--- config.mk ---
export PLATFORM = ihp-sg13g2
export DESIGN_NAME = pdm_speaker_tx_flat
export DESIGN_NICKNAME = d
export VERILOG_FILES = /design/src/rtl/pdm_speaker_tx_pkg.sv /design/src/rtl/pdm_speaker_tx_if.sv /design/src/rtl/pdm_speaker_tx_pcm_fifo.sv /design/src/rtl/pdm_speaker_tx.sv /design/src/flat_wrapper.sv
export SDC_FILE = /design/constraint.sdc
export NUM_CORES = 1
export LEC_CHECK = 0
export BUFFER_PORTS_ARGS = -buffer_cell sg13g2_buf_2
export CORE_ASPECT_RATIO = 0.7
export CORE_UTILIZATION = 65
export DETAILED_ROUTE_END_ITERATION = 10
export PLACE_DENSITY = 0.94
export SKIP_CTS_REPAIR_TIMING = 1
export SLEW_MARGIN = 20
export SYNTH_ARGS = -nofsm -noshare
export SYNTH_HDL_FRONTEND = slang
export SYNTH_HIERARCHICAL = 1
export SYNTH_SLANG_ARGS = --single-unit
--- constraint.sdc ---
create_clock -name clk -period 6.8 [get_ports clk]
set_clock_uncertainty 0.05 [all_clocks]
set_input_delay 0.68 -clock clk [delete_from_list [all_inputs] [get_ports clk]]
set_output_delay 0.68 -clock clk [all_outputs]
set_load 0.02 [all_outputs]
--- src/rtl/pdm_speaker_tx_pkg.sv ---
// pdm_speaker_tx_pkg
//   Shared constants for the PDM speaker transmitter: default PCM sample
//   width, decimation ratio (PDM ticks per PCM sample), the offset that maps
//   a signed sample onto the unsigned accumulator range, and the default
//   sample FIFO depth.
package pdm_speaker_tx_pkg;

    localparam int unsigned PCM_WIDTH  = 16;
    localparam int unsigned PDM_DECIM  = 125;
    localparam int unsigned PDM_OFFSET = 32768;
    localparam int unsigned FIFO_DEPTH = 4;

endpackage

--- src/rtl/pdm_speaker_tx_if.sv ---
// pdm_speaker_tx_if
//   PCM sample write port of the PDM speaker transmitter.
//   dat_i : signed PCM sample          (master -> slave)
//   dv_i  : one-cycle write strobe     (master -> slave)
//   ready : FIFO not full              (slave -> master)
//   level : FIFO occupancy, 0..DEPTH   (slave -> master)
interface pdm_speaker_tx_if
    import pdm_speaker_tx_pkg::*;
#(
    parameter int unsigned WIDTH = PCM_WIDTH,
    parameter int unsigned DEPTH = FIFO_DEPTH
) ();

    logic signed [WIDTH-1:0]      dat_i;
    logic                         dv_i;
    logic                         ready;
    logic [$clog2(DEPTH):0]       level;

    modport master (output dat_i, output dv_i, input ready, input level);
    modport slave  (input dat_i, input dv_i, output ready, output level);

endinterface

--- src/rtl/pdm_speaker_tx_pcm_fifo.sv ---
// pcm_fifo
//   Small synchronous FIFO for PCM samples.
//   clk, reset : clock, synchronous active-high reset
//   wr, wdata  : write strobe and data (caller guarantees space or a pop)
//   pop        : remove the head entry (caller guarantees non-empty)
//   head       : current head entry
//   count      : occupancy, 0..DEPTH
// Write and pop in the same cycle are allowed even when full.
module pcm_fifo #(
    parameter int unsigned WIDTH = 16,
    parameter int unsigned DEPTH = 4
) (
    input  logic                       clk,
    input  logic                       reset,
    input  logic                       wr,
    input  logic signed [WIDTH-1:0]    wdata,
    input  logic                       pop,
    output logic signed [WIDTH-1:0]    head,
    output logic [$clog2(DEPTH):0]     count
);

    localparam int unsigned AW = $clog2(DEPTH);

    logic signed [WIDTH-1:0] mem [DEPTH];
    logic [AW-1:0]           wptr;
    logic [AW-1:0]           rptr;

    always_ff @(posedge clk) begin
        if (wr) begin
            mem[wptr] <= wdata;
        end
    end

    always_ff @(posedge clk) begin
        if (reset) begin
            wptr  <= '0;
            rptr  <= '0;
            count <= '0;
        end else begin
            if (wr) begin
                wptr <= wptr + 1'b1;
            end
            if (pop) begin
                rptr <= rptr + 1'b1;
            end
            case ({wr, pop})
                2'b10:   count <= count + 1'b1;
                2'b01:   count <= count - 1'b1;
                default: count <= count;
            endcase
        end
    end

    assign head = mem[rptr];

endmodule

--- src/rtl/pdm_speaker_tx.sv ---
// pdm_speaker_tx
//   First-order PDM modulator driving a speaker/amplifier from buffered PCM.
//   clk      : system clock
//   reset    : synchronous active-high reset
//   sclk     : divided PDM bit clock level, sampled in the clk domain
//   pcm      : sample write port (dat_i, dv_i, ready, level)
//   sclk_o   : sclk delayed one clk cycle
//   pdm_o    : PDM bitstream, updated once per sclk period
//   underrun : sticky, a sample was due while the FIFO was empty
//   overflow : sticky, a write was dropped
module pdm_speaker_tx
    import pdm_speaker_tx_pkg::*;
#(
    parameter int unsigned WIDTH = PCM_WIDTH,
    parameter int unsigned DECIM = PDM_DECIM,
    parameter int unsigned DEPTH = FIFO_DEPTH
) (
    input  logic                clk,
    input  logic                reset,
    input  logic                sclk,
    pdm_speaker_tx_if.slave     pcm,
    output logic                sclk_o,
    output logic                pdm_o,
    output logic                underrun,
    output logic                overflow
);

    localparam int unsigned PW = (DECIM > 1) ? $clog2(DECIM) : 1;
    localparam int unsigned LW = $clog2(DEPTH) + 1;

    logic [PW-1:0]           phase;
    logic signed [WIDTH-1:0] cur;
    logic signed [WIDTH-1:0] head;
    logic signed [WIDTH-1:0] sample;
    logic [15:0]             acc;
    logic [15:0]             u;
    logic [16:0]             s;
    logic [LW-1:0]           count;
    logic                    tick;
    logic                    load;
    logic                    empty;
    logic                    pop;
    logic                    wr;

    // sclk_o doubles as the edge-detect register: a tick is the cycle where
    // sclk is high and its registered copy is still low.
    assign tick  = sclk & ~sclk_o & ~reset;
    assign load  = tick & (phase == PW'(DECIM - 1));
    assign empty = (count == '0);
    assign pop   = load & ~empty;
    assign wr    = pcm.dv_i & ~reset & ((count != LW'(DEPTH)) | pop);

    pcm_fifo #(
        .WIDTH (WIDTH),
        .DEPTH (DEPTH)
    ) u_fifo (
        .clk   (clk),
        .reset (reset),
        .wr    (wr),
        .wdata (pcm.dat_i),
        .pop   (pop),
        .head  (head),
        .count (count)
    );

    // On a load tick the modulator already uses the freshly loaded value.
    always_comb begin
        sample = cur;
        if (load) begin
            sample = empty ? '0 : head;
        end
        u = 16'(sample) + 16'(PDM_OFFSET);
        s = {1'b0, acc} + {1'b0, u};
    end

    always_ff @(posedge clk) begin
        if (reset) begin
            sclk_o   <= 1'b0;
            pdm_o    <= 1'b0;
            acc      <= '0;
            cur      <= '0;
            phase    <= PW'(DECIM - 1);
            underrun <= 1'b0;
            overflow <= 1'b0;
        end else begin
            sclk_o <= sclk;
            if (tick) begin
                phase <= (phase == PW'(DECIM - 1)) ? '0 : phase + 1'b1;
                pdm_o <= s[16];
                acc   <= s[15:0];
            end
            if (load) begin
                cur <= sample;
            end
            if (load && empty) begin
                underrun <= 1'b1;
            end
            if (pcm.dv_i && !wr) begin
                overflow <= 1'b1;
            end
        end
    end

    assign pcm.level = count;
    assign pcm.ready = (count != LW'(DEPTH));

endmodule

--- src/flat_wrapper.sv ---
// flat-port wrapper written by rule: the top's interface ports become plain ports
module pdm_speaker_tx_flat import pdm_speaker_tx_pkg::*;
#(
    parameter int unsigned WIDTH = PCM_WIDTH,
    parameter int unsigned DECIM = PDM_DECIM,
    parameter int unsigned DEPTH = FIFO_DEPTH
)
  (clk, reset, sclk, sclk_o, pdm_o, underrun, overflow, pcm_dat_i, pcm_dv_i, pcm_ready, pcm_level);
  pdm_speaker_tx_if #(.WIDTH(WIDTH), .DEPTH(DEPTH)) pcm_i ();
  input  logic clk;
  input  logic reset;
  input  logic sclk;
  output logic sclk_o;
  output logic pdm_o;
  output logic underrun;
  output logic overflow;
  input wire logic [$bits(pcm_i.dat_i)-1:0] pcm_dat_i;
  input wire logic [$bits(pcm_i.dv_i)-1:0] pcm_dv_i;
  output wire logic [$bits(pcm_i.ready)-1:0] pcm_ready;
  output wire logic [$bits(pcm_i.level)-1:0] pcm_level;
  assign pcm_i.dat_i = pcm_dat_i;
  assign pcm_i.dv_i = pcm_dv_i;
  assign pcm_ready = pcm_i.ready;
  assign pcm_level = pcm_i.level;
  pdm_speaker_tx #(.WIDTH(WIDTH), .DECIM(DECIM), .DEPTH(DEPTH)) u_core (.clk(clk), .reset(reset), .sclk(sclk), .pcm(pcm_i), .sclk_o(sclk_o), .pdm_o(pdm_o), .underrun(underrun), .overflow(overflow));
endmodule
--- ihp-sg13g2_excerpts/config.mk ---
# From ihp-sg13g2/config.mk (excerpt)
# A value set with ?= is a default, which the design's own settings replace.
export DONT_USE_CELLS += \
sg13g2_lgcp_1 \
sg13g2_sighold \
sg13g2_slgcp_1 \
sg13g2_dfrbp_2
export CORE_MARGIN ?= 17.5
export PLACE_DENSITY ?= 0.65
export MIN_ROUTING_LAYER    ?= Metal2
export MAX_ROUTING_LAYER    ?= Metal5
--- ihp-sg13g2_excerpts/tech.lef ---
# From ihp-sg13g2/lef/sg13g2_tech.lef (excerpt)
LAYER Metal2
  TYPE ROUTING ;
  DIRECTION VERTICAL ;
  PITCH 0.48 ;
  WIDTH 0.20 ;
END Metal2
LAYER Metal3
  TYPE ROUTING ;
  DIRECTION HORIZONTAL ;
  PITCH 0.42 ;
  WIDTH 0.20 ;
END Metal3
LAYER Metal4
  TYPE ROUTING ;
  DIRECTION VERTICAL ;
  PITCH 0.48 ;
  WIDTH 0.20 ;
END Metal4
LAYER Metal5
  TYPE ROUTING ;
  DIRECTION HORIZONTAL ;
  PITCH 0.42 ;
  WIDTH 0.20 ;
END Metal5
# From ihp-sg13g2/lef/sg13g2_stdcell.lef (excerpt)
SITE CoreSite
  CLASS CORE ;
  SIZE 0.48 BY 3.78 ;
END CoreSite
--- ihp-sg13g2_excerpts/setRC.tcl ---
# From ihp-sg13g2/setRC.tcl (excerpt)
# kohm/um and pF/um, for estimates until the routed wires are extracted.
set_layer_rc -layer Metal2 -resistance 2.53519E-03 -capacitance 1.69121E-04
set_layer_rc -layer Metal3 -resistance 1.54329E-03 -capacitance 1.82832E-04
set_layer_rc -layer Metal4 -resistance 6.31424E-04 -capacitance 1.66454E-04
set_layer_rc -layer Metal5 -resistance 6.84051E-04 -capacitance 8.57431E-05
set_wire_rc -signal -resistance 2.07259E-03 -capacitance 1.73072E-04
set_wire_rc -clock -resistance 2.48603E-03 -capacitance 1.44812E-04
--- ihp-sg13g2_excerpts/cells.lib ---
/* Parts of the Liberty data used for synthesis and timing (excerpt, values as in the source).
   Cells: for some kinds of gate, the type with the most total area after synthesis of run 1. Some
   cells of the worst setup path after synthesis of run 1 are included. Delay tables are given for
   some arcs of that path, cut to the rows and columns near its slews and loads. Where several
   tables fit an arc's edges, the slowest sets its delay; tables that set no delay on this path are
   left out. Other cells, attributes and tables are omitted. */
/* ihp-sg13g2/lib/sg13g2_stdcell_typ_1p20V_25C.lib */
library (sg13g2_stdcell_typ_1p20V_25C) {
  delay_model : table_lookup;
  capacitive_load_unit (1,pf);
  leakage_power_unit : "1pW";
  time_unit : "1ns";
  voltage_unit : "1V";
  nom_temperature : 25;
  nom_voltage : 1.2;
  operating_conditions (sg13g2_stdcell_typ_1p20V_25C) {
    process : 1;
    temperature : 25;
    voltage : 1.2;
  }
  lu_table_template (TIMING_DELAY_7x7ds1) {
    variable_1 : input_net_transition;
    variable_2 : total_output_net_capacitance;
  }
  cell (sg13g2_buf_16) {
    area : 45.36;
    pin (X) {
      direction : "output";
      function : "A";
      timing () {
        related_pin : "A";
        timing_sense : positive_unate;
        timing_type : combinational;
        cell_rise (TIMING_DELAY_7x7ds1) {
          index_1 ("0.174, 0.3294");
          index_2 ("0.001, 0.3744, 0.624");
          values ( \
            "0.118026, 0.195208, 0.238981", \
            "0.153532, 0.234971, 0.278392" \
          );
        }
      }
    }
    pin (A) {
      direction : "input";
      capacitance : 0.0170499;
      rise_capacitance : 0.0173358;
      fall_capacitance : 0.016764;
    }
  }
  cell (sg13g2_dfrbpq_1) {
    area : 48.9888;
    cell_leakage_power : 510.516;
    pin (Q) {
      direction : "output";
      function : "IQ";
    }
    pin (CLK) {
      direction : "input";
      capacitance : 0.00276968;
      rise_capacitance : 0.00296935;
      fall_capacitance : 0.00253673;
    }
    pin (D) {
      direction : "input";
      capacitance : 0.00141962;
      rise_capacitance : 0.00140953;
      fall_capacitance : 0.00142972;
    }
    pin (RESET_B) {
      direction : "input";
      capacitance : 0.00508666;
      rise_capacitance : 0.00509659;
      fall_capacitance : 0.00507838;
    }
    ff (IQ,IQN) {
      clear : "RESET_B'";
      clocked_on : "CLK";
      next_state : "D";
    }
  }
  cell (sg13g2_inv_4) {
    area : 10.8864;
    pin (Y) {
      direction : "output";
      function : "!(A)";
      timing () {
        related_pin : "A";
        timing_sense : negative_unate;
        timing_type : combinational;
        cell_fall (TIMING_DELAY_7x7ds1) {
          index_1 ("0.0186, 0.0966");
          index_2 ("0.001, 0.0936, 0.156");
          values ( \
            "0.0162646, 0.0721143, 0.106943", \
            "0.0319803, 0.117677, 0.155566" \
          );
        }
      }
    }
    pin (A) {
      direction : "input";
      capacitance : 0.0112211;
      rise_capacitance : 0.0114223;
      fall_capacitance : 0.0110198;
    }
  }
  cell (sg13g2_mux2_1) {
    area : 18.144;
    cell_leakage_power : 246.339;
    pin (X) {
      direction : "output";
      function : "(!S*A0)+(S*A1)";
      timing () {
        related_pin : "S";
        timing_sense : negative_unate;
        timing_type : combinational;
        when : "(A0 * !A1)";
        cell_fall (TIMING_DELAY_7x7ds1) {
          index_1 ("0.0186, 0.0966, 0.174");
          index_2 ("0.001, 0.0234, 0.039");
          values ( \
            "0.138607, 0.204684, 0.240811", \
            "0.171992, 0.237997, 0.274246", \
            "0.193266, 0.259153, 0.295551" \
          );
        }
      }
    }
    pin (A0) {
      direction : "input";
      capacitance : 0.00278055;
      rise_capacitance : 0.00282301;
      fall_capacitance : 0.00273808;
    }
    pin (A1) {
      direction : "input";
      capacitance : 0.00288461;
      rise_capacitance : 0.0029269;
      fall_capacitance : 0.00284232;
    }
    pin (S) {
      direction : "input";
      capacitance : 0.00505031;
      rise_capacitance : 0.00509659;
      fall_capacitance : 0.00500403;
    }
  }
  cell (sg13g2_nand2b_1) {
    area : 9.072;
    pin (Y) {
      direction : "output";
      function : "!(!A_N*B)";
      timing () {
        related_pin : "B";
        timing_sense : negative_unate;
        timing_type : combinational;
        cell_fall (TIMING_DELAY_7x7ds1) {
          index_1 ("0.0186, 0.0966");
          index_2 ("0.001, 0.0234");
          values ( \
            "0.0378554, 0.132506", \
            "0.0611691, 0.167966" \
          );
        }
      }
    }
    pin (A_N) {
      direction : "input";
      capacitance : 0.00224218;
      rise_capacitance : 0.0022721;
      fall_capacitance : 0.00221226;
    }
    pin (B) {
      direction : "input";
      capacitance : 0.00302537;
      rise_capacitance : 0.00314371;
      fall_capacitance : 0.00290704;
    }
  }
  cell (sg13g2_nor2_1) {
    area : 7.2576;
    cell_leakage_power : 82.9235;
    pin (Y) {
      direction : "output";
      function : "!(A+B)";
    }
    pin (A) {
      direction : "input";
      capacitance : 0.00304068;
      rise_capacitance : 0.00301218;
      fall_capacitance : 0.00306918;
    }
    pin (B) {
      direction : "input";
      capacitance : 0.00291906;
      rise_capacitance : 0.00299277;
      fall_capacitance : 0.00284534;
    }
  }
  cell (sg13g2_nor3_2) {
    area : 16.3296;
    pin (Y) {
      direction : "output";
      function : "!(A+B+C)";
      timing () {
        related_pin : "B";
        timing_sense : negative_unate;
        timing_type : combinational;
        cell_rise (TIMING_DELAY_7x7ds1) {
          index_1 ("0.0186, 0.0966");
          index_2 ("0.001, 0.0468");
          values ( \
            "0.0646975, 0.269395", \
            "0.0892436, 0.298488" \
          );
        }
      }
    }
    pin (A) {
      direction : "input";
      capacitance : 0.00575969;
      rise_capacitance : 0.00569391;
      fall_capacitance : 0.00582547;
    }
    pin (B) {
      direction : "input";
      capacitance : 0.0057518;
      rise_capacitance : 0.00575015;
      fall_capacitance : 0.00575344;
    }
    pin (C) {
      direction : "input";
      capacitance : 0.00557185;
      rise_capacitance : 0.00574315;
      fall_capacitance : 0.00540054;
    }
  }
}
### Cells and area after synthesis of run 1, for the excerpt's cell types

Instances and area:

| cell | count | area of all instances (um2) |
|---|---|---|
| dfrbpq_1 | 116 | 5,682.7 |
| mux2_1 | 78 | 1,415.2 |
| nor2_1 | 54 | 391.9 |
| buf_16 | 1 | 45.4 |
| nand2b_1 | 2 | 18.1 |
| nor3_2 | 1 | 16.3 |
| inv_4 | 1 | 10.9 |
| other types (31) | 288 | 3,440.0 |
| all cells | 541 | 11,020.5 |

### Slew, load and delay along the worst setup path after synthesis of run 1

No wires, ideal clock.

| start of the path | value |
|---|---|
| path kind | input to register |
| input arrival | 0.6800 ns |

Arcs:

| cell | pins | edges | input slew (ns) | fanout | output load (pF) | cell delay (ns) | output arrival (ns) |
|---|---|---|---|---|---|---|---|
| nand2b_1 | B -> Y | rise -> fall | 0.0000 | 3 | 0.0103 | 0.0704 | 0.7504 |
| nor4_2 | C -> Y | fall -> rise | 0.0739 | 1 | 0.0087 | 0.1549 | 0.9052 |
| buf_8 | A -> X | rise -> rise | 0.1389 | 10 | 0.0459 | 0.1252 | 1.0304 |
| buf_2 | A -> X | rise -> rise | 0.0411 | 10 | 0.0309 | 0.1128 | 1.1432 |
| buf_1 | A -> X | rise -> rise | 0.0735 | 10 | 0.0311 | 0.1606 | 1.3039 |
| nor2_1 | A -> Y | rise -> fall | 0.1347 | 2 | 0.0058 | 0.0765 | 1.3804 |
| nor3_1 | C -> Y | fall -> rise | 0.0505 | 1 | 0.0173 | 0.2130 | 1.5934 |
| buf_16 | A -> X | rise -> rise | 0.2524 | 8 | 0.0376 | 0.1437 | 1.7371 |
| inv_4 | A -> Y | rise -> fall | 0.0342 | 1 | 0.0058 | 0.0226 | 1.7597 |
| nor3_2 | B -> Y | fall -> rise | 0.0136 | 7 | 0.0392 | 0.2338 | 1.9935 |
| buf_8 | A -> X | rise -> rise | 0.2771 | 10 | 0.0510 | 0.1631 | 2.1565 |
| mux2_1 | S -> X | rise -> fall | 0.0490 | 1 | 0.0014 | 0.1529 | 2.3094 |

| end of the path | value |
|---|---|
| arrival | 2.3094 ns |
| required time | 6.6284 ns |
| setup slack | 4.3189 ns |

==> flow_metrics.tcl, run 1 <==
set metrics [dict create \
    status "finished with violations" \
    violations "fanout limit" \
    drv_fanout 1 \
    slew_headroom 0.700 \
    crit_path_top_delay_cell "nor4_2" \
    dp_hpwl_um 13500 \
    ys_ff_latch 116 \
    design_power_total_mw 2.26 \
    criticalPathCategory "in -> reg" \
    tightest_slew_ns 0.752 \
    grt_antenna_before_repair 0 \
    maxCapViolations 0 \
    startpoint_type "primary input" \
    cts.htree.levels 5 \
    post-route-period-util 0.470 \
    grt_pass1_wl_um 34400 \
    endpoint_kind "register" \
    std_cell_rows 28 \
    cts_sinks 116 \
    max_stage_delay_ns 0.38 \
    die_x_um 191 \
    cts.reportedPaths.clkPinSlew_ns 0.02 \
    ios 28 \
    grt_pass1_vias 4761 \
    synth_top_cell_by_area "dfrbpq_1" \
    track_usage 0.111 \
    yosysTopAreaCellShare 0.516 \
    clk_latency_ns 0.37 \
    finalSetupViolations 0 \
    layout.nets 758 \
    dp_slack_ns 3.46 \
    via_per_inst 6.49 \
    synth_area_leaders "dfrbpq_1 (52%), mux2_1 (13%), mux4_1 (5.5%), nor2_1 (3.6%), xnor2_1 (2.6%)" \
    cts_tree "done" \
    die_h_um 144 \
    numCtsBuffers 49 \
    finalHoldViolCount 0 \
    coreArea_um2 16400 \
    syn_avg_cell_area_um2 20.4 \
    hp-class "reg -> reg" \
    finalMaxSlewViolations 0 \
    drtPass1Iterations 5 \
    clockBufferDepth 3 \
    cp_top_family "simple AND/OR/NAND/NOR gates" \
    dp.cells 687 \
    timing.fmax_mhz 313 \
    irDropWorstVdd_mv 3.83 \
    final_cell_mix "dfrbpq_1 (116), tiehi (116), mux2_1 (78)" \
    die-area_um2 27400 \
    hold_start "u_core/overflow" \
    critPathMaxFanout 8 \
    gp_congestion 0.474 \
    synth_cell_types 38 \
    syn_to_final_growth_pct 23.3 \
    ant_nets 0 \
    root_buffer "buf_8" \
    rsz0062_at_grt "no" \
    initial_core_util 0.672 \
    r2r_slack_ns 3.66 \
    reg2reg_to "u_core/acc[15]" \
    drt-initial-drc-count 406 \
    syn_inst 541 \
    synthesis.area_um2 11000 \
    worstPathRequired_ns 6.99 \
    period_needed_ns 3.20 \
    diodes 0 \
    path_cells "buf_2, nand2b_1, nor4_2, buf_1, buf_1, mux2_1, nor4_1, nor4_2, a21oi_1, a221oi_1, nand3b_1, a21o_2, mux2_1, mux2_1" \
    ys_seq_area_frac 0.516 \
    leakage_nw 297 \
    overflow 0 \
    grt_max_degree 17 \
    drive_gt1_frac 0.119 \
    fin_cells 748 \
    io_buffers 27 \
    yosysWarningCount 5 \
    r2r_cells 13 \
    worst_slack_ns 3.60 \
    cp.arrival_ns 3.39 \
    worst-path-buf-inv 3 \
    wl_per_cell_um 29.1 \
    finalWirelength_um 21800 \
    n_tap_cell 0 \
    hold_end "u_core/overflow" \
    cp_common_cell "mux2_1" \
    drcViolationCount 0 \
    power_density_nw_per_um2 167 \
    final.setup.tns_ns 0 \
    hold_path_depth 2 \
    vias 4853 \
    crit_cells 14 \
]
synth_stat cells:
cell type,number
a22oi_1,4
o21ai_1,20
nand4_1,2
a221oi_1,6
nand3b_1,6
xor2_1,7
or2_1,3
mux2_2,7
nor2_2,1
inv_4,1
nand3_1,21
buf_16,1
or3_1,8
and4_1,1
nor3_1,8
nor4_2,2
inv_1,19
nand2b_1,2
dfrbpq_1,116
nor2b_1,20
a21o_1,12
a21o_2,1
buf_8,3
buf_2,8
buf_4,1
or4_1,1
mux2_1,78
and3_1,11
nor4_1,2
nor3_2,1
mux4_1,16
tiehi,2
a21oi_1,28
xnor2_1,20
buf_1,15
nor2_1,54
nand2_1,19
and2_1,14
per-layer routing:
layer | track usage | wire length (um) | vias to the layer above
Metal1 | - | - | 2310
Metal2 | 0.311 | 11400 | 2260
Metal3 | 0.146 | 8370 | 278
Metal4 | 0.0128 | 2000 | 5
Metal5 | 0 | 29 | -
cell type report:
type	count	area (um2)
inverter	20	114
clock buffer	49	1500
fill	511	2820
clock inverter	12	65.3
timing repair buffer	60	484
sequential	116	5680
tie	116	842
multi-input combinational	375	4900
power breakdown:
group	switching (mW)	total, mW	internal [mW]
registers	0.0409	1.09	1.05
logic	0.0939	0.191	0.0966
clock network	0.282	0.983	0.701
worst max path at each step:
stage	startpoint	to	slack [ns]
after floorplan	sclk	u_core/u_fifo/mem[0][10]	4.32
after global placement	sclk	u_core/u_fifo/mem[2][8]	3.65
after detailed placement	sclk	u_core/acc[15]	3.46
after CTS	sclk	u_core/acc[15]	3.69
after global routing	sclk	u_core/acc[15]	3.43
final	sclk	u_core/acc[15]	3.60
through the flow:
step / util / hold WS, ns / area (um2)
after global routing: 0.828 / 0.265 / 13600
after global placement: 0.733 / 0.226 / 12000
after floorplan: - / 0.227 / 11800
final: 0.828 / 0.250 / 13600
after detailed placement: 0.733 / 0.247 / 12000
after CTS: 0.828 / 0.253 / 13600
worst register-to-register path, delay by kind of cell, from the launching register on:
family / cells / stage delay, ns
compound gates: 4 / 0.75
buf+inv: 1 / 0.37
simple gates: 4 / 0.74
mux: 4 / 0.92
flops: 1 / 0.20
cells by family (layout without fill, tap and decap cells):
logic type             after synthesis  in the layout  share of synthesized area
AND/OR/NAND/NOR                    176            176                      0.146
buffers and inverters               48            141                     0.0387
AO/OA/AOI/OAI                       71             71                     0.0665
multiplexers                       101            101                      0.196
XOR/XNOR                            27             27                     0.0356
other                                2            116                    0.00132
flip-flops                         116            116                      0.516
sequential cells by signal, summed over array words and instances, names as in the netlist, named ones only:
signal               cells
u_core/phase             7
u_core/overflow          1
u_core/u_fifo/mem       64
u_core/underrun          1
u_core/pdm_o             1
u_core/u_fifo/count      3
u_core/cur              16
u_core/u_fifo/wptr       2
u_core/sclk_o            1
u_core/u_fifo/rptr       2
u_core/acc              16
(Power assumes the default switching activity.)
==> inputs of run 2 (changes only) <==
ABC_AREA = 1   (was unset)
CORE_UTILIZATION = 55   (was 65)
PLACE_DENSITY = 0.85   (was 0.94)
clock period = 2.6 ns   (was 6.8 ns; I/O delays follow)
==> run 2 against run 1 <==
  * The run ends with fanout limit, setup timing unresolved
  * Via count is 12% higher
  * Largest power group unchanged
  * Clock power rose to 2.6 times the previous value
  * Sequential power increased to 2.6 times the previous value
  * Synthesized area is 2.8% lower
==> flow_metrics.tcl, run 2 <==
set metrics [dict create \
    status "finished with violations" \
    violations "fanout limit, setup timing" \
    n_tap_cell 0 \
    irDropWorstVdd_mv 6.35 \
    post-synth-top-count-cell "nand2_1" \
    gp_congestion 0.481 \
    yosysTopAreaCellShare 0.531 \
    maxCapViolations 0 \
    die_h_um 152 \
    yosysWarningCount 5 \
    cp.arrival_ns 2.85 \
    pwr-share-comb 0.085 \
    std_cell_rows 30 \
    finalMaxSlewViolations 0 \
    metal3_length_um 8690 \
    crit_path_top_delay_cell "dfrbpq_1" \
    power_frac_seq 0.482 \
    synth_area_leaders "dfrbpq_1 (53%), nand2_1 (8.7%), a21oi_1 (6.6%), o21ai_1 (5.4%), nor2_1 (3.8%)" \
    largest_reg_flops 64 \
    wl_per_cell_um 22.1 \
    ys_dominant_reg_cell "dfrbpq_1" \
    grt_max_degree 17 \
    root_buffer "buf_8" \
    final_common_cell "nand2_1" \
    initial_core_util 0.569 \
    clkPwrFrac 0.432 \
    syn_avg_cell_area_um2 15.6 \
    syn_inst 686 \
    top_regs "u_core/u_fifo/mem: 64 flops, u_core/acc: 16 flops, u_core/cur: 16 flops" \
    multi_input_area_um2 4280 \
    grt_antenna_before_repair 0 \
    finalHoldViolCount 0 \
    ant_nets 0 \
    criticalPathCategory "reg -> reg" \
    track_usage 0.0891 \
    critPathMaxFanout 2 \
    cts_sinks 116 \
    swShare 0.190 \
    overflow 0 \
    synthesis.area_um2 10700 \
    metal4_length_um 1100 \
    drtPass1Iterations 4 \
    top_register "u_core/u_fifo/mem" \
    wl_metal2_um 11600 \
    dp_slack_ns -0.0596 \
    die-area_um2 30600 \
    placed_cell_area_um2 11700 \
    drt-initial-drc-count 439 \
    final_util 0.735 \
    synth.cells.most_frequent "nand2_1 (128), dfrbpq_1 (116), a21oi_1 (78), o21ai_1 (64), nor2_1 (56)" \
    fin_area_um2 13800 \
    io_buffers 27 \
    final.setup.tns_ns -0.0661 \
    dp.cells 846 \
    diodes 0 \
    numCtsBuffers 49 \
    final_cell_mix "nand2_1 (118), tiehi (116), dfrbpq_1 (115)" \
    coreArea_um2 18800 \
    p_int_mw 4.78 \
    ys_ff_latch 116 \
    drcViolationCount 0 \
    syn_to_final_growth_pct 29.2 \
    cts_tree "done" \
    drv_fanout 1 \
    ys_seq_area_frac 0.531 \
    cts.reportedPaths.clkPinSlew_ns 0.03 \
    ios 28 \
    startpoint_type "register" \
    grt_pass1_wl_um 32500 \
    endpoint_kind "register" \
    rsz0062_at_grt "yes" \
    leakage_nw 422 \
    post-route-period-util 1.03 \
    worst_slack_ns -0.0661 \
    synth_cell_types 29 \
    timing.fmax_mhz 375 \
    period_needed_ns 2.67 \
    layout.nets 978 \
    clk_latency_ns 0.37 \
    grt_pass1_vias 5243 \
    power_density_nw_per_um2 427 \
    cp_common_cell "buf_1" \
    worstPathRequired_ns 2.79 \
    fin_cells 968 \
    slew_headroom 0.834 \
    dp_hpwl_um 14000 \
    max_stage_delay_ns 0.18 \
    num-fill-cells 797 \
    hp-class "in -> reg" \
    synth_top_cell_by_area "dfrbpq_1" \
    regArea_um2 5680 \
    power_switching_mw 1.12 \
    finalWirelength_um 21400 \
    die_x_um 202 \
    cts.htree.levels 5 \
    clockBufferDepth 3 \
    via_per_inst 5.62 \
    tightest_slew_ns 0.417 \
    drive_gt1_frac 0.158 \
    finalSetupViolations 1 \
    vias 5443 \
]
## run 2: cell types whose count changed after synthesis, sizes merged, moves of 9 or more
cell and change:
a22oi +24, o21ai +44, mux4 -16, xnor2 -15, nor2b -9, a21o -12, nor2 +20, mux2 -85
inv +41, nand2 +118, a21oi +65, and2 -13, nand2b +15
## run 2: final timing paths
| check | startpoint | depth (start not counted) | slack (ns) | to |
|---|---|---|---|---|
| worst min-delay path | pcm_dv_i | 3 | 0.05 | u_core/overflow |
| worst max-delay path | u_core/phase[4] | 34 | -0.07 | u_core/phase[4] |
| worst min register to register | u_core/underrun | 2 | 0.24 | u_core/underrun |
| worst max register to register | u_core/phase[4] | 34 | -0.07 | u_core/phase[4] |
## run 2: kinds of logic (layout without fill, tap and decap cells)
family          after synthesis  in the layout  synth area share
simple gates                276            276             0.210
compound gates              186            186             0.170
buf+inv                      96            264            0.0742
xor+xnor                     10             10            0.0136
other cells                   2            116           0.00136
flops                       116            116             0.531
## run 2: critical path, delay by kind of cell, from the launching register on
family                 cells  cell delay [ns]
buffers and inverters     32             2.17
AO/OA/AOI/OAI              1             0.08
flip-flops                 1             0.18
AND/OR/NAND/NOR            1             0.04
## run 2: final cells by class
class	count	area share
clock buffers	49	0.109
flip-flops and latches	116	0.411
repair buffers	142	0.0801
inverters	61	0.0252
multi-input cells	472	0.310
tie cells	116	0.0609
clock inverters	12	0.00472
## run 2: power groups by stage
stage                     sequential (mW)  combinational [mW]  clock, mW
after floorplan                      2.83               0.336          0
after detailed placement             2.86               0.436          0
after CTS                            2.84               0.447       2.56
after global routing                 2.86               0.566       2.67
final                                2.85               0.504       2.55
after global placement               2.84               0.413          0
## run 2: metrics by stage
step / hold slack, ns / total power [mW]
finish: 0.0503 / 5.90
global route: 0.0214 / 6.10
CTS: -0.0254 / 5.85
detailed placement: 0.228 / 3.29
global placement: 0.221 / 3.26
floorplan: 0.218 / 3.16
## run 2: layer usage
layer | share of wire | track usage | up-vias
Metal3 | 0.41 | 0.137 | 203
Metal5 | 0.000047 | 0 | -
Metal1 | - | - | 2782
Metal4 | 0.051 | 0.00232 | 2
Metal2 | 0.54 | 0.227 | 2456
==> inputs of run 3 (changes only) <==
REMOVE_ABC_BUFFERS = 1   (was unset)
==> run 3 against run 2 <==
  * The flow still finishes with violations (fanout limit, setup timing)
  * Sequential share of layout area is 0.18 points higher
  * Worst setup slack lost 0.018 ns
  * Power increased by 0.36%
  * Via count shrank 0.73%
==> flow_metrics.tcl, run 3 (synthesis results as in run 2) <==
set metrics [dict create \
    std_cell_rows 30 \
    die_x_um 202 \
    drv_fanout 1 \
    timing.fmax_mhz 373 \
    syn_to_final_growth_pct 28.6 \
    top_regs "u_core/u_fifo/mem: 64 flops, u_core/acc: 16 flops, u_core/cur: 16 flops" \
    finalSetupViolations 6 \
    die_h_um 152 \
    startpoint_type "register" \
    cts.htree.levels 5 \
    cts_tree "done" \
    slew_headroom 0.863 \
    violations "fanout limit, setup timing" \
    final_util 0.731 \
    drive_gt1_frac 0.159 \
    track_usage 0.0871 \
    final_cell_mix "nand2_1 (117), tiehi (116), dfrbpq_1 (115)" \
    status "finished with violations" \
    io_buffers 27 \
    hp-class "in -> reg" \
    final_common_cell "nand2_1" \
    grt_pass1_wl_um 31700 \
    ios 28 \
    worstPathRequired_ns 2.79 \
    maxCapViolations 0 \
    grt_max_degree 17 \
    endpoint_kind "register" \
    layout.nets 970 \
    drcViolationCount 0 \
    power_density_nw_per_um2 430 \
    criticalPathCategory "reg -> reg" \
    initial_core_util 0.569 \
    dp_hpwl_um 14300 \
    leakage_nw 416 \
    vias 5403 \
    coreArea_um2 18800 \
    period_needed_ns 2.68 \
    final.setup.tns_ns -0.335 \
    finalHoldViolCount 0 \
    clk_latency_ns 0.37 \
    numCtsBuffers 49 \
    overflow 0 \
    cts.reportedPaths.clkPinSlew_ns 0.02 \
    tightest_slew_ns 0.343 \
    drt-initial-drc-count 397 \
    top_register "u_core/u_fifo/mem" \
    root_buffer "buf_8" \
    finalWirelength_um 20700 \
    drtPass1Iterations 5 \
    via_per_inst 5.63 \
    largest_reg_flops 64 \
    worst_slack_ns -0.0836 \
    cts_sinks 116 \
    n_tap_cell 0 \
    die-area_um2 30600 \
    irDropWorstVdd_mv 9.74 \
    clockBufferDepth 3 \
    finalMaxSlewViolations 0 \
    gp_congestion 0.470 \
    diodes 0 \
    post-route-period-util 1.03 \
    ant_nets 0 \
    grt_pass1_vias 5113 \
    grt_antenna_before_repair 0 \
    rsz0062_at_grt "yes" \
    cp.arrival_ns 2.87 \
    wl_per_cell_um 21.5 \
    critPathMaxFanout 4 \
]
[run 3: changes by cell type in the layout (fill, tap and decap cells not counted)]
| cell | previous run | this run |
|---|---|---|
| nor2b_1 | 9 | 10 |
| nor2_2 | 22 | 21 |
| inv_1 | 64 | 65 |
| inv_2 | 9 | 8 |
| buf_4 | 2 | 1 |
| buf_1 | 109 | 100 |
| nor2b_2 | 2 | 1 |
| nor3_2 | 1 | 2 |
| nor3_1 | 8 | 7 |
| nand2_1 | 118 | 117 |
| nor2_1 | 53 | 54 |
| buf_2 | 30 | 32 |
| nand2_2 | 19 | 20 |
[run 3: through the flow]
| step | setup slack (ns) | total power, mW | hold WS [ns] | cell area, um2 | instances |
|---|---|---|---|---|---|
| after floorplan | -0.346 | 3.14 | 0.218 | 11100 | 765 |
| after global placement | 0.124 | 3.25 | 0.223 | 11700 | 843 |
| after detailed placement | -0.143 | 3.29 | 0.232 | 11700 | 843 |
| after CTS | -0.180 | 5.85 | -0.0125 | 13300 | 904 |
| after global routing | -0.252 | 6.11 | 0.0434 | 13800 | 960 |
| final | -0.0836 | 5.92 | 0.0483 | 13800 | 960 |
[run 3: final timing paths]
| kind | startpoint | to | slack, ns | depth (start not counted) |
|---|---|---|---|---|
| max | u_core/phase[4] | u_core/acc[14] | -0.08 | 22 |
| min reg2reg | u_core/overflow | u_core/overflow | 0.24 | 2 |
| min | pcm_dv_i | u_core/overflow | 0.05 | 3 |
| max reg2reg | u_core/phase[4] | u_core/acc[14] | -0.08 | 22 |
[run 3: critical path: stages, from the launching register on]
cell and delay (ns):
dfrbpq_1 0.18, nand3_1 0.09, buf_4 0.10, nor3_2 0.15, nand2_2 0.12, buf_2 0.11, o21ai_1 0.19, xnor2_1 0.20
nand3_1 0.18, nand2_2 0.07, nand2b_1 0.06, nand2_1 0.05, nand2_2 0.06, o21ai_1 0.12, nand2_2 0.08, o21ai_1 0.15
nand3_1 0.15, nand2_1 0.07, nand3_1 0.12, nand2_2 0.06, nand2_2 0.06, xnor2_1 0.10, a21oi_1 0.06
[run 3: final cells by class]
class	instances	area, um2
Sequential cell	116	5680
Fill cell	827	5060
Multi-Input combinational cell	472	4290
Clock buffer	49	1500
Timing Repair Buffer	134	1050
Tie cell	116	842
Inverter	61	347
Clock inverter	12	65.3
[run 3: power breakdown]
group | switching (mW) | internal (mW) | total [mW]
Sequential | 0.0993 | 2.75 | 2.85
Combinational | 0.313 | 0.214 | 0.528
Clock | 0.715 | 1.83 | 2.55
Total | 1.13 | 4.79 | 5.92
[run 3: routing by layer]
layer / track usage / vias to the layer above / routed length [um]
Metal1: - / 2774 / -
Metal2: 0.233 / 2423 / 11000
Metal3: 0.127 / 206 / 8480
Metal4: 0.00102 / 0 / 1150
Metal5: 0 / - / 0
